`src/rtl/inst_mem_loader.sv`:
```
// Boot-time loader: packs a little-endian byte stream into INST_W-bit words and writes them
// to instruction memory from address 0, then releases the CPU. Option: INST_LOADER_CHECKSUM_EN.
module inst_mem_loader #(
    parameter int ADDR_W = 12,
    parameter int INST_W = 19
) (
    input  logic              clk,
    input  logic              rst,
    input  logic              load_req,
    input  logic [ADDR_W-1:0] load_len,
    input  logic              in_valid,
    input  logic [7:0]        in_data,
    output logic              in_ready,
    output logic              mem_we,
    output logic [ADDR_W-1:0] mem_addr,
    output logic [INST_W-1:0] mem_wdata,
    output logic              cpu_hold,
    output logic              cpu_start,
    output logic              busy,
    output logic              done,
    output logic              err
);

    typedef enum logic [2:0] {IDLE, B0, B1, B2, WR, CHK, FIN, ERR} state_t;

`ifdef INST_LOADER_CHECKSUM_EN
    localparam state_t LAST = CHK;
`else
    localparam state_t LAST = FIN;
`endif

    // Bits of the third byte that lie above the instruction's top bit.
    localparam logic [7:0] HI_MASK = 8'(8'hFF << (INST_W - 16));

    state_t            state, state_nxt;
    logic [ADDR_W-1:0] count, len;
    logic [15:0]       inst_lo;
    logic              xfer, hi_bad, more;

    assign in_ready = (state == B0) || (state == B1) || (state == B2) || (state == CHK);
    assign xfer     = in_valid & in_ready;
    assign hi_bad   = |(in_data & HI_MASK);
    assign more     = (count + ADDR_W'(1)) < len;

`ifdef INST_LOADER_CHECKSUM_EN
    logic [7:0] sum;
    always_ff @(posedge clk or negedge rst) begin
        if (!rst)
            sum <= '0;
        else if (state == IDLE && load_req)
            sum <= '0;
        else if (xfer && state != CHK)
            sum <= sum + in_data;
    end
`endif

    always_ff @(posedge clk or negedge rst) begin
        if (!rst) state <= IDLE;
        else      state <= state_nxt;
    end

    always_comb begin
        state_nxt = state;
        case (state)
            IDLE: if (load_req) state_nxt = (load_len == '0) ? LAST : B0;
            B0:   if (xfer) state_nxt = B1;
            B1:   if (xfer) state_nxt = B2;
            B2:   if (xfer) state_nxt = hi_bad ? ERR : WR;
            WR:   state_nxt = more ? B0 : LAST;
`ifdef INST_LOADER_CHECKSUM_EN
            CHK:  if (xfer) state_nxt = (in_data == sum) ? FIN : ERR;
`else
            CHK:  state_nxt = IDLE;
`endif
            FIN:  state_nxt = IDLE;
            ERR:  state_nxt = IDLE;
            default: state_nxt = IDLE;
        endcase
    end

    // Outputs are registered from the next state so they line up with the state itself.
    always_ff @(posedge clk or negedge rst) begin
        if (!rst) begin
            mem_we    <= 1'b0;
            mem_addr  <= '0;
            mem_wdata <= '0;
            cpu_hold  <= 1'b0;
            cpu_start <= 1'b0;
            busy      <= 1'b0;
            done      <= 1'b0;
            err       <= 1'b0;
            count     <= '0;
            len       <= '0;
            inst_lo   <= '0;
        end else begin
            mem_we    <= (state_nxt == WR);
            cpu_hold  <= (state_nxt == B0) || (state_nxt == B1) || (state_nxt == B2) ||
                         (state_nxt == WR) || (state_nxt == CHK);
            cpu_start <= (state_nxt == FIN);
            busy      <= (state_nxt != IDLE);
            if (state == IDLE && load_req) begin
                done  <= 1'b0;
                err   <= 1'b0;
                count <= '0;
                len   <= load_len;
            end
            if (state_nxt == FIN) done <= 1'b1;
            if (state_nxt == ERR) err  <= 1'b1;
            if (xfer) begin
                case (state)
                    B0: inst_lo[7:0]  <= in_data;
                    B1: inst_lo[15:8] <= in_data;
                    B2: if (!hi_bad) begin
                        mem_wdata <= {in_data[INST_W-17:0], inst_lo};
                        mem_addr  <= count;
                    end
                    default: ;
                endcase
            end
            if (state == WR) count <= count + ADDR_W'(1);
        end
    end

endmodule

```
`config.mk`:
```
export PLATFORM = ihp-sg13g2
export DESIGN_NAME = inst_mem_loader
export DESIGN_NICKNAME = d
export VERILOG_FILES = /design/src/rtl/inst_mem_loader.sv
export SDC_FILE = /design/constraint.sdc
export NUM_CORES = 1
export LEC_CHECK = 0
export ABC_AREA = 1
export BUFFER_PORTS_ARGS = -buffer_cell sg13g2_buf_2
export CAP_MARGIN = 20
export CORE_MARGIN = 25
export CORE_UTILIZATION = 31
export CTS_CLUSTER_DIAMETER = 40
export DETAILED_ROUTE_END_ITERATION = 10
export PLACE_DENSITY_LB_ADDON = 0.3
export RECOVER_POWER = 25
export SLEW_MARGIN = 20
export SYNTH_ARGS = -nofsm -noshare
export SYNTH_HDL_FRONTEND = slang
export SYNTH_SLANG_ARGS = --single-unit
```
`constraint.sdc`:
```
create_clock -name clk -period 5.6 [get_ports clk]
set_clock_uncertainty 0.05 [all_clocks]
set_input_delay 0.28 -clock clk [delete_from_list [all_inputs] [get_ports clk]]
set_output_delay 0.28 -clock clk [all_outputs]
set_load 0.01 [all_outputs]
```
==> impl_results.md, run 1 <==
- Post-Synthesis Cell Area: 6640 µm²
- Failing checks: fanout limit
- Row Count: 38
- Mapped Nets: 417
- Maxcap violations: 0
- Hold Fails Final Rpt: 0
- Post-CTS setup buffers: 0
- Worst Min Path Start: load_len[9]
- FMAX: 403 MHz
- Xor-xnor portion of the synthesized cell area: 0.0109
- Max-fanout violation count: 1
- Clock sink count: 80
- Initial antenna violation count: 0
- HP Class: in -> reg
- Crit Path Max Fanout: 8
- WL final: 12300 µm
- Total global routing track utilization: 0.0457
- Die ar.: 38500 µm²
- Synth Register Bits: 80
- Synthesized instance count: 393
- Die height: 196 µm
- P_leak: 0.860 µW
- Final setup viols: 0
- Tap cells: 0
- Tmin final: 2.48 ns
- Synthesized area per cell: 16.9 µm²
- Cells after DPL: 471
- Yosys warning total: 1
- Power Dens Cells: 276 nW/µm²
- CTS buffer count: 17
- Reg2Reg Capture Point: mem_addr[4]$_DFFE_PN0P_
- CTS tree: done
- GRT Residual Overflow: 0
- Compound-Gate Fraction of Synth Area: 0.112
- Setup slack, reg-to-reg: 3.12 ns
- Final Max Tran Viols: 0
- Via count: 2756
- Reg clk slew, reported paths: 0.03 ns
- Vias in the first global route: 2878
- Layout area overhead: 18.4%
- Final Total Pwr: 2170 µW
- Crit path launch type: flop
- Clock root buffer: buf_8
- Largest net degree at the start of global routing: 17
- Die Wd: 196 µm
- Maximum vdd drop: 1.89 mV
- Initial cell density of the core: 0.318
- Layout cell share with drive strength beyond 1: 0.174
- Final Cell Area: 7860 µm²
- Remaining DRCs: 0
- Reg2reg start: count[0]$_DFFE_PN0P_
- Routed Antenna Nets: 0
- DP Wirelength: 9950 µm
- CP arrival: 2.59 ns
- Post-synthesis sequential area ratio: 0.590
- Multiplexer share of the synthesized area: 0.0164
- Status: finished, violations left
- Post-cts resize count: 0
- Core footprint: 20900 µm²
- Tcrit/Tclk final: 0.443
- Non-filler cells, final: 488
- Drt pass-1 iters: 4
- Ant diodes: 0
- First-pass GRT wire length: 19500 µm
- Routed len/inst: 25.2 µm
- Vias per cell: 5.65
- Cell Area, Placed: 7110 µm²
- Worst Tran Pin Value: 0.375 ns
- DR iter-0 viols: 107
- WHS Path Cells: 3
- Largest family of logic cells by synthesized area: simple AND/OR/NAND/NOR gates
- Relative slew slack: 0.850
- Synth unique cells: 22
- Post-synthesis simple-gate area fraction: 0.182
- Setup TNS: 0 ns
- H-tree depth: 4
- Path depth of the worst reg2reg path: 20
- Worst-Skew Late Latency: 0.30 ns
- Worst EP required: 5.71 ns
- Clock buffer depth: 2
- Worst Setup End Kind: flop
- WHS Endpoint: len[9]$_DFFE_PN0P_
- Post-CTS Hold Buffers: 0
- Global placement routability congestion: 0.482
- Port bufs: 61
- Unrepaired setup endpoints after global routing: false
- Kind of critical path: reg -> reg
- Num ports: 62
- Final net count: 514
-- cells by family after synthesis --
logic type	after synthesis
xor+xnor	5
simple gates	154
buf+inv	67
flops	80
compound gates	81
mux	6
-- cell type report --
| class | instances | area [µm²] |
|---|---|---|
| multi-input combinational | 246 | 2130 |
| inverter | 55 | 301 |
| timing repair buffer | 90 | 762 |
| fill | 1331 | 13000 |
| clock buffer | 17 | 749 |
| sequential | 80 | 3920 |
-- sequential cells by signal, indices dropped and copies added (netlist names), 3 cells and up --
register,flops
count,12
inst_lo,16
len,12
mem_addr,12
mem_wdata,19
state,3
-- synth_stat cells --
library cell  instances  area, µm²
buf_1                 5       36.3
a21oi_1              18        163
nor3_2                1       16.3
nand3_1              12        109
nand2b_1              1       9.07
nor4_1                3       32.7
buf_16                4        181
nand4_1               4       43.5
xnor2_1               5       72.6
nand2_2               4       43.5
nand2_1              99        719
a21oi_2               1       14.5
nor2b_2               1       12.7
dfrbpq_1             80       3920
nor2_1               26        189
inv_2                 1       7.26
or2_1                 1       9.07
buf_8                 3       70.8
mux2_1                6        109
inv_1                54        294
nand3b_1              2       25.4
o21ai_1              62        562
-- power by group --
part	switching [µW]	internal (µW)	total (µW)
clock	178	427	605
combinational	240	169	409
sequential	77.1	1080	1150
total	494	1670	2170
-- metal layers --
| layer | wire length, µm | share of wire | track usage | vias up |
|---|---|---|---|---|
| Metal1 | - | - | - | 1517 |
| Metal2 | 6780 | 0.55 | 0.117 | 1217 |
| Metal3 | 5420 | 0.44 | 0.0707 | 22 |
| Metal4 | 115 | 0.0093 | 0 | 0 |
| Metal5 | 0 | 0 | 0 | - |
-- worst max-delay path, cell delays in order (launching register included) --
cell and delay [ns]:
dfrbpq_1 0.26, nand2_2 0.09, nor2b_2 0.06, nand3_1 0.12
nor2_1 0.10, nand3_1 0.11, nor2_1 0.11, nand3_1 0.13
xnor2_1 0.17, a21oi_2 0.09, nand2_2 0.05, nand3_1 0.11
nand2_2 0.08, inv_2 0.04, nand2_2 0.06, buf_1 0.12
buf_1 0.17, buf_1 0.15, buf_1 0.16, nand2_1 0.07
o21ai_1 0.04
-- worst max path at each step --
| stage | startpoint | endpoint | slack [ns] | depth (start not counted) |
|---|---|---|---|---|
| after global routing | count[0]$_DFFE_PN0P_ | mem_addr[4]$_DFFE_PN0P_ | 2.82 | 20 |
| after detailed placement | count[0]$_DFFE_PN0P_ | mem_addr[4]$_DFFE_PN0P_ | 3.15 | 20 |
| after floorplan | count[0]$_DFFE_PN0P_ | mem_addr[1]$_DFFE_PN0P_ | 3.84 | 18 |
| final | count[0]$_DFFE_PN0P_ | mem_addr[4]$_DFFE_PN0P_ | 3.12 | 20 |
| after global placement | count[0]$_DFFE_PN0P_ | mem_addr[4]$_DFFE_PN0P_ | 3.27 | 20 |
| after CTS | count[0]$_DFFE_PN0P_ | mem_addr[4]$_DFFE_PN0P_ | 3.12 | 20 |
-- through the flow --
stage               worst slack (ns)  hold slack (ns)  utilization
global placement                3.27            0.228        0.341
finish                          3.12            0.124        0.376
global route                    2.82            0.117        0.376
floorplan                       3.84            0.218            -
detailed placement              3.15            0.231        0.341
CTS                             3.12            0.107        0.376
-- cells in the final DEF (no fill, tap or decap) --
cell,n
nand3b_1,2
mux2_1,6
inv_1,54
nand2_2,4
a21oi_2,1
nor4_1,3
xnor2_1,5
nand2_1,99
a21oi_1,18
buf_1,30
nand3_1,12
nor2b_2,1
nor3_2,1
inv_2,1
buf_16,16
nand4_1,4
nand2b_1,1
or2_1,1
buf_2,60
nor2_1,26
dfrbpq_1,80
o21ai_1,62
buf_8,1
No activity file was read; power rests on OpenSTA's default activity.
==> run 2: changes to the inputs <==
==> constraint.sdc (replaced) <==
create_clock -name clk -period 2.3 [get_ports clk]
set_clock_uncertainty 0.05 [all_clocks]
set_input_delay 0.115 -clock clk [delete_from_list [all_inputs] [get_ports clk]]
set_output_delay 0.115 -clock clk [all_outputs]
set_load 0.01 [all_outputs]
==> run 2 against run 1 <==
  * The run still ends with fanout limit unresolved
  * Sequential share of layout area decreased by 2.0 points
  * Critical path depth down 2
  * Sequential power is 140% higher
  * Power is 140% higher
  * Non-clock buffer count is 24 higher
  * Register-to-register slack worse by 2.9 ns
  * Wire length is 1.7% higher
  * First-iteration DRC count decreased by 0.93%
  * Design area up 4.2%
  * Critical path type unchanged
==> impl_results.md, run 2 (same netlist as run 1, synthesis figures left out) <==
- Status: finished, violations left
- Failing checks: fanout limit
- Max FFs per register: 19 (unchanged)
- Crit path largest cell delay: 0.24 ns (-0.02 ns)
- CP Buf/Inv Count: 3 (-2)
- Final core utilization: 0.392 (+0.0158)
- Port bufs: 61 (unchanged)
- Crit path cell chain: nand2_2 -> nor2b_2 -> nand3_1 -> nor2_1 -> nand3_1 -> nor2_1 -> nand3_1 -> xnor2_1 -> a21oi_2 -> nand2_2 -> nand3_1 -> nand2_2 -> inv_2 -> nand2_2 -> buf_2 -> buf_2 -> nand2_1 -> o21ai_1
- Reg clk slew, reported paths: 0.03 ns (about the same)
- CTS buffer count: 17 (unchanged)
- Final Total Pwr: 5250 µW (+140%)
- Worst-Skew Late Latency: 0.30 ns (about the same)
- Core footprint: 20900 µm² (unchanged)
- Max-fanout violation count: 1 (unchanged)
- Tmin final: 2.08 ns (-0.394 ns)
- Total global routing track utilization: 0.0453 (-0.000376)
- Tcrit/Tclk final: 0.906 (+0.464)
- Tap cells: 0 (unchanged)
- Worst Setup End Kind: flop
- Unrepaired setup endpoints after global routing: false
- Power Dens Cells: 641 nW/µm² (+130%)
- Crit Path Max Fanout: 7 (-1)
- Worst Min Path Start: in_valid
- Maxcap violations: 0 (unchanged)
- Top reg by flops: mem_wdata
- Cells after DPL: 473 (+0.42%)
- Maximum vdd drop: 11.2 mV (+500%)
- WL final: 12500 µm (+1.7%)
- Metal4 routed WL: 100 µm (-13%)
- P_leak: 0.842 µW (-2.1%)
- DR iter-0 viols: 106 (-0.93%)
- Largest net degree at the start of global routing: 17 (unchanged)
- Setup TNS: 0 ns (unchanged)
- Clock root buffer: buf_8
- H-tree depth: 4 (unchanged)
- Initial cell density of the core: 0.318 (unchanged)
- Final Max Tran Viols: 0 (unchanged)
- Row Count: 38 (unchanged)
- Clock buffer depth: 2 (unchanged)
- Reg2reg start: count[1]$_DFFE_PN0P_
- WL Metal2: 6900 µm (+1.8%)
- Layout area overhead: 23.4%
- Crit path launch type: flop
- Worst EP required: 2.41 ns (-3.30 ns)
- Die height: 196 µm (unchanged)
- Most frequent cells in the layout: nand2_1, dfrbpq_1, o21ai_1, buf_1, inv_1
- Commonest non-fill, non-tap cell in the layout: nand2_1
- CTS tree: done
- Die Wd: 196 µm (unchanged)
- FMAX: 480 MHz (+19%)
- GRT Residual Overflow: 0 (unchanged)
- Slowest CP cell: dfrbpq_1
- Vias in the first global route: 3023 (+5.0%)
- Final setup viols: 0 (unchanged)
- CP top delay family: simple AND/OR/NAND/NOR gates
- Clock sink count: 80 (unchanged)
- Worst Tran Pin Value: 0.343 ns (-0.0320 ns)
- Num ports: 62 (unchanged)
- Ant diodes: 0 (unchanged)
- Path depth of the worst reg2reg path: 18 (-10%)
- WHS Path Cells: 3 (unchanged)
- Kind of critical path: reg -> reg
- Global placement routability congestion: 0.479 (-0.73%)
- Final net count: 538 (+4.7%)
- Die ar.: 38500 µm² (unchanged)
- Relative slew slack: 0.863 (+0.0128)
- Routed len/inst: 24.5 µm (-3.1%)
- Metal3 Wirelength: 5520 µm (+1.9%)
- CP arrival: 2.20 ns (-0.39 ns)
- Initial antenna violation count: 0 (unchanged)
- Drt pass-1 iters: 5 (+1)
- Non-filler cells, final: 512 (+4.9%)
- Routed Antenna Nets: 0 (unchanged)
- DP Wirelength: 9810 µm (-1.4%)
- Setup slack, reg-to-reg: 0.22 ns (-2.91 ns)
- HP Class: in -> reg
- Layout cell share with drive strength beyond 1: 0.113 (-0.0609)
- Reg2Reg Capture Point: mem_addr[4]$_DFFE_PN0P_
- WHS Endpoint: inst_lo[11]$_DFFE_PN0P_
- Remaining DRCs: 0 (unchanged)
- First-pass GRT wire length: 19700 µm (+1.4%)
- Via count: 2795 (+1.4%)
- Hold Fails Final Rpt: 0 (unchanged)
- Vias per cell: 5.46 (-3.3%)
- Top flop regs: mem_wdata: 19 flops, inst_lo: 16 flops
## run 2: cell types whose count changed in the layout (fill, tap and decap cells not counted)
cell | previous run | this run
dfrbpq_1 | 80 | 79
dfrbpq_2 | 0 | 1
buf_2 | 60 | 31
buf_8 | 1 | 2
dlygate4sd3_1 | 0 | 21
buf_1 | 30 | 61
## run 2: worst reg2reg max path, stage delays in order (launching register included)
cell	delay, ns
dfrbpq_1	0.24
nand2_2	0.08
nor2b_2	0.06
nand3_1	0.12
nor2_1	0.10
nand3_1	0.11
nor2_1	0.11
nand3_1	0.13
xnor2_1	0.17
a21oi_2	0.09
nand2_2	0.05
nand3_1	0.11
nand2_2	0.08
inv_2	0.04
nand2_2	0.07
buf_2	0.12
buf_2	0.12
nand2_1	0.07
o21ai_1	0.04
## run 2: what timing repair did
item                                    4_1_cts  5_1_grt
setup buffers                                 0        1
endpoints found under the hold margin        29        6
hold buffers                                 20        1
resized for setup                             0        1
endpoints found under the setup margin        0        2
## run 2: worst max path at each step
stage | slack (ns) | startpoint | cells past startpoint | end
2_1_floorplan | 0.54 | count[0]$_DFFE_PN0P_ | 18 | mem_addr[1]$_DFFE_PN0P_
3_3_place_gp | 0.30 | count[0]$_DFFE_PN0P_ | 18 | mem_addr[4]$_DFFE_PN0P_
3_5_place_dp | 0.19 | count[0]$_DFFE_PN0P_ | 18 | mem_addr[4]$_DFFE_PN0P_
4_1_cts | 0.18 | count[0]$_DFFE_PN0P_ | 18 | mem_addr[4]$_DFFE_PN0P_
5_1_grt | 0.02 | count[1]$_DFFE_PN0P_ | 18 | mem_addr[4]$_DFFE_PN0P_
6_report | 0.22 | count[1]$_DFFE_PN0P_ | 18 | mem_addr[4]$_DFFE_PN0P_
## run 2: area by class of cell
type | instances | area (µm²)
clock buffers | 17 | 749
fillers | 1322 | 12700
inverters | 55 | 301
multi-input cells | 246 | 2130
flip-flops and latches | 80 | 3920
repair buffers | 114 | 1090
## run 2: where the power goes
group          switching [µW]  internal, µW
Sequential                186          2620
Clock                     433          1040
Combinational             580           394
Total                    1200          4050
## run 2: through the flow
step / worst slack (ns) / area, µm² / hold WS (ns)
floorplan: 0.536 / 6640 / 0.162
global placement: 0.300 / 7160 / 0.230
detailed placement: 0.188 / 7160 / 0.231
CTS: 0.179 / 8240 / 0.00854
global route: 0.0179 / 8190 / 0.0407
finish: 0.215 / 8190 / 0.0514
## run 2: metal layers
layer   share of wire  vias to the layer above  track usage
Metal2           0.55                     1222        0.113
Metal3           0.44                       16       0.0730
Metal4         0.0080                        0            0
Metal1              -                     1557            -
Metal5              0                        -            0
==> run 3: changes to the inputs <==
--- a/config.mk
+++ b/config.mk
@@ -9,7 +9,7 @@
 export BUFFER_PORTS_ARGS = -buffer_cell sg13g2_buf_2
 export CAP_MARGIN = 20
 export CORE_MARGIN = 25
-export CORE_UTILIZATION = 31
+export CORE_UTILIZATION = 45
 export CTS_CLUSTER_DIAMETER = 40
 export DETAILED_ROUTE_END_ITERATION = 10
 export PLACE_DENSITY_LB_ADDON = 0.3
==> run 3 against run 2 <==
  * The run still ends with fanout limit unresolved
  * First-iteration DRC count rose by 20%
  * Register-to-register slack got worse by 0.03 ns
  * Design area decreased by 2.9%
  * Sequential power barely moved
  * Clock power shrank 41%
  * Cell count rose by 1.2%
  * Non-clock buffer count is 6 higher
  * Global-route usage grew 1.2 points
  * Critical path type unchanged
  * Largest power group unchanged
==> impl_results.md, run 3 (same netlist as run 1, synthesis figures left out) <==
- Status: finished, violations left
- Failing checks: fanout limit
- Die ar.: 29400 µm² (-24%)
- P_leak: 0.436 µW (-48%)
- WHS Endpoint: done$_DFFE_PN0P_
- Clock buffer depth: 2 (unchanged)
- Crit path cell chain: nand2_2 -> nor2b_2 -> nand3_1 -> nor2_2 -> nand3_1 -> nor2_1 -> nand3_1 -> xnor2_1 -> a21oi_2 -> nand2_2 -> nand3_1 -> nand2_2 -> inv_2 -> nand2_2 -> buf_8 -> buf_1 -> nand2_1 -> o21ai_1
- FMAX: 474 MHz (-1.2%)
- Power Dens Cells: 591 nW/µm² (-7.9%)
- Reg clk slew, reported paths: 0.03 ns (about the same)
- Worst-Skew Late Latency: 0.33 ns (+0.03 ns)
- Port bufs: 61 (unchanged)
- DP Wirelength: 9170 µm (-6.6%)
- Drt pass-1 iters: 4 (-1)
- Layout area overhead: 19.8%
- Remaining DRCs: 0 (unchanged)
- Setup WS pre-CTS: 0.154 ns (-0.0344 ns)
- Ant diodes: 0 (unchanged)
- Reg2Reg Capture Point: mem_wdata[8]$_DFFE_PN0P_
- First-pass GRT wire length: 19000 µm (-3.5%)
- Final setup viols: 0 (unchanged)
- Routed Antenna Nets: 0 (unchanged)
- GRT Residual Overflow: 0 (unchanged)
- CTS buffer count: 17 (unchanged)
- Die height: 171 µm (-13%)
- Clock root buffer: buf_4
- HP Class: in -> reg
- CP arrival: 2.26 ns (+0.06 ns)
- Layout cell share with drive strength beyond 1: 0.158 (+0.0450)
- CP Buf/Inv Count: 3 (unchanged)
- DR iter-0 viols: 127 (+20%)
- Largest net degree at the start of global routing: 17 (unchanged)
- Slowest CP cell: dfrbpq_2
- Worst Min Path Start: load_req
- Crit path largest cell delay: 0.23 ns (about the same)
- Routed len/inst: 23.0 µm (-6.1%)
- Tmin final: 2.11 ns (+0.0263 ns)
- Num ports: 62 (unchanged)
- Maximum vdd drop: 7.04 mV (-37%)
- Worst Tran Pin Value: 0.340 ns (-0.00344 ns)
- Tcrit/Tclk final: 0.918 (+0.0114)
- Global placement routability congestion: 0.524 (+9.3%)
- Hold Fails Final Rpt: 0 (unchanged)
- Worst EP required: 2.45 ns (+0.04 ns)
- Top flop regs: mem_wdata: 19 flops, inst_lo: 16 flops
- Max-fanout violation count: 1 (unchanged)
- Vias in the first global route: 3030 (+0.23%)
- Total global routing track utilization: 0.0578 (+0.0124)
- Final Max Tran Viols: 0 (unchanged)
- Reg2reg start: count[0]$_DFFE_PN0P_
- Die Wd: 171 µm (-13%)
- WL final: 11900 µm (-5.0%)
- Crit path launch type: flop
- Setup TNS: 0 ns (unchanged)
- Initial cell density of the core: 0.468 (+0.151)
- WHS Path Cells: 4 (+1)
- Clock sink count: 80 (unchanged)
- Setup slack, reg-to-reg: 0.19 ns (-0.03 ns)
- Relative slew slack: 0.864 (+0.00137)
- Core footprint: 14200 µm² (-32%)
- Top reg by flops: mem_wdata
- Worst Setup End Kind: flop
- Initial antenna violation count: 0 (unchanged)
- Tap cells: 0 (unchanged)
- Final net count: 544 (+1.1%)
- Path depth of the worst reg2reg path: 18 (unchanged)
- Kind of critical path: reg -> reg
- CP top delay family: simple AND/OR/NAND/NOR gates
- Commonest non-fill, non-tap cell in the layout: nand2_1
- Max FFs per register: 19 (unchanged)
- H-tree depth: 4 (unchanged)
- Row Count: 31 (-18%)
- Maxcap violations: 0 (unchanged)
- CTS tree: done
- Setup WS post-layout: 0.189 ns (-0.0263 ns)
- Vias per cell: 5.54 (+1.6%)
- Most frequent cells in the layout: nand2_1, dfrbpq_1, o21ai_1, inv_1, buf_2
- Via count: 2872 (+2.8%)
- Unrepaired setup endpoints after global routing: false
- Crit Path Max Fanout: 8 (+1)
[run 3: final cells by class]
cell class / instances / area [µm²]
inverters: 55 / 301
clock buffers: 17 / 392
fillers: 786 / 6220
multi-input cells: 246 / 2130
flip-flops and latches: 80 / 3920
repair buffers: 120 / 1200
[run 3: where the power goes]
group | internal [µW] | total (µW) | switching (µW)
Combinational | 450 | 1030 | 577
Sequential | 2620 | 2800 | 186
Clock | 523 | 866 | 342
[run 3: per-stage QoR]
| step | power, µW | utilization | hold slack (ns) | area [µm²] | std cells |
|---|---|---|---|---|---|
| 3_5_place_dp | 3840 | 0.505 | 0.231 | 7160 | 475 |
| 4_1_cts | 4750 | 0.560 | 0.129 | 7940 | 516 |
| 5_1_grt | 4970 | 0.561 | 0.131 | 7950 | 518 |
| 2_1_floorplan | 3450 | - | 0.162 | 6640 | 393 |
| 6_report | 4700 | 0.561 | 0.144 | 7950 | 518 |
| 3_3_place_gp | 3820 | 0.505 | 0.228 | 7160 | 475 |
[run 3: worst max path at each step]
stage	startpoint	endpoint	cells past startpoint
after floorplan	count[0]$_DFFE_PN0P_	mem_addr[1]$_DFFE_PN0P_	18
after global placement	count[0]$_DFFE_PN0P_	mem_wdata[8]$_DFFE_PN0P_	18
after detailed placement	count[0]$_DFFE_PN0P_	mem_wdata[8]$_DFFE_PN0P_	18
after CTS	count[0]$_DFFE_PN0P_	mem_wdata[8]$_DFFE_PN0P_	18
after global routing	count[0]$_DFFE_PN0P_	mem_addr[10]$_DFFE_PN0P_	18
final	count[0]$_DFFE_PN0P_	mem_wdata[8]$_DFFE_PN0P_	18
[run 3: repair_timing]
item	CTS	global route
hold endpoints to repair	33	0
gates resized for setup	0	5
setup buffers	0	2
hold buffers	24	0
setup endpoints to repair	0	22
[run 3: worst reg2reg max path, stage by stage (launching register included)]
cell	delay, ns
dfrbpq_2	0.23
nand2_2	0.07
nor2b_2	0.06
nand3_1	0.13
nor2_2	0.09
nand3_1	0.10
nor2_1	0.10
nand3_1	0.15
xnor2_1	0.18
a21oi_2	0.11
nand2_2	0.06
nand3_1	0.12
nand2_2	0.08
inv_2	0.04
nand2_2	0.07
buf_8	0.10
buf_1	0.14
nand2_1	0.07
o21ai_1	0.04
[run 3: metal layers]
metal / track usage / wire [µm] / vias to the layer above / part of all wire
Metal5: 0 / 0 / - / 0
Metal4: 0 / 183 / 0 / 0.015
Metal3: 0.0932 / 5300 / 44 / 0.45
Metal2: 0.143 / 6420 / 1256 / 0.54
Metal1: - / - / 1572 / -
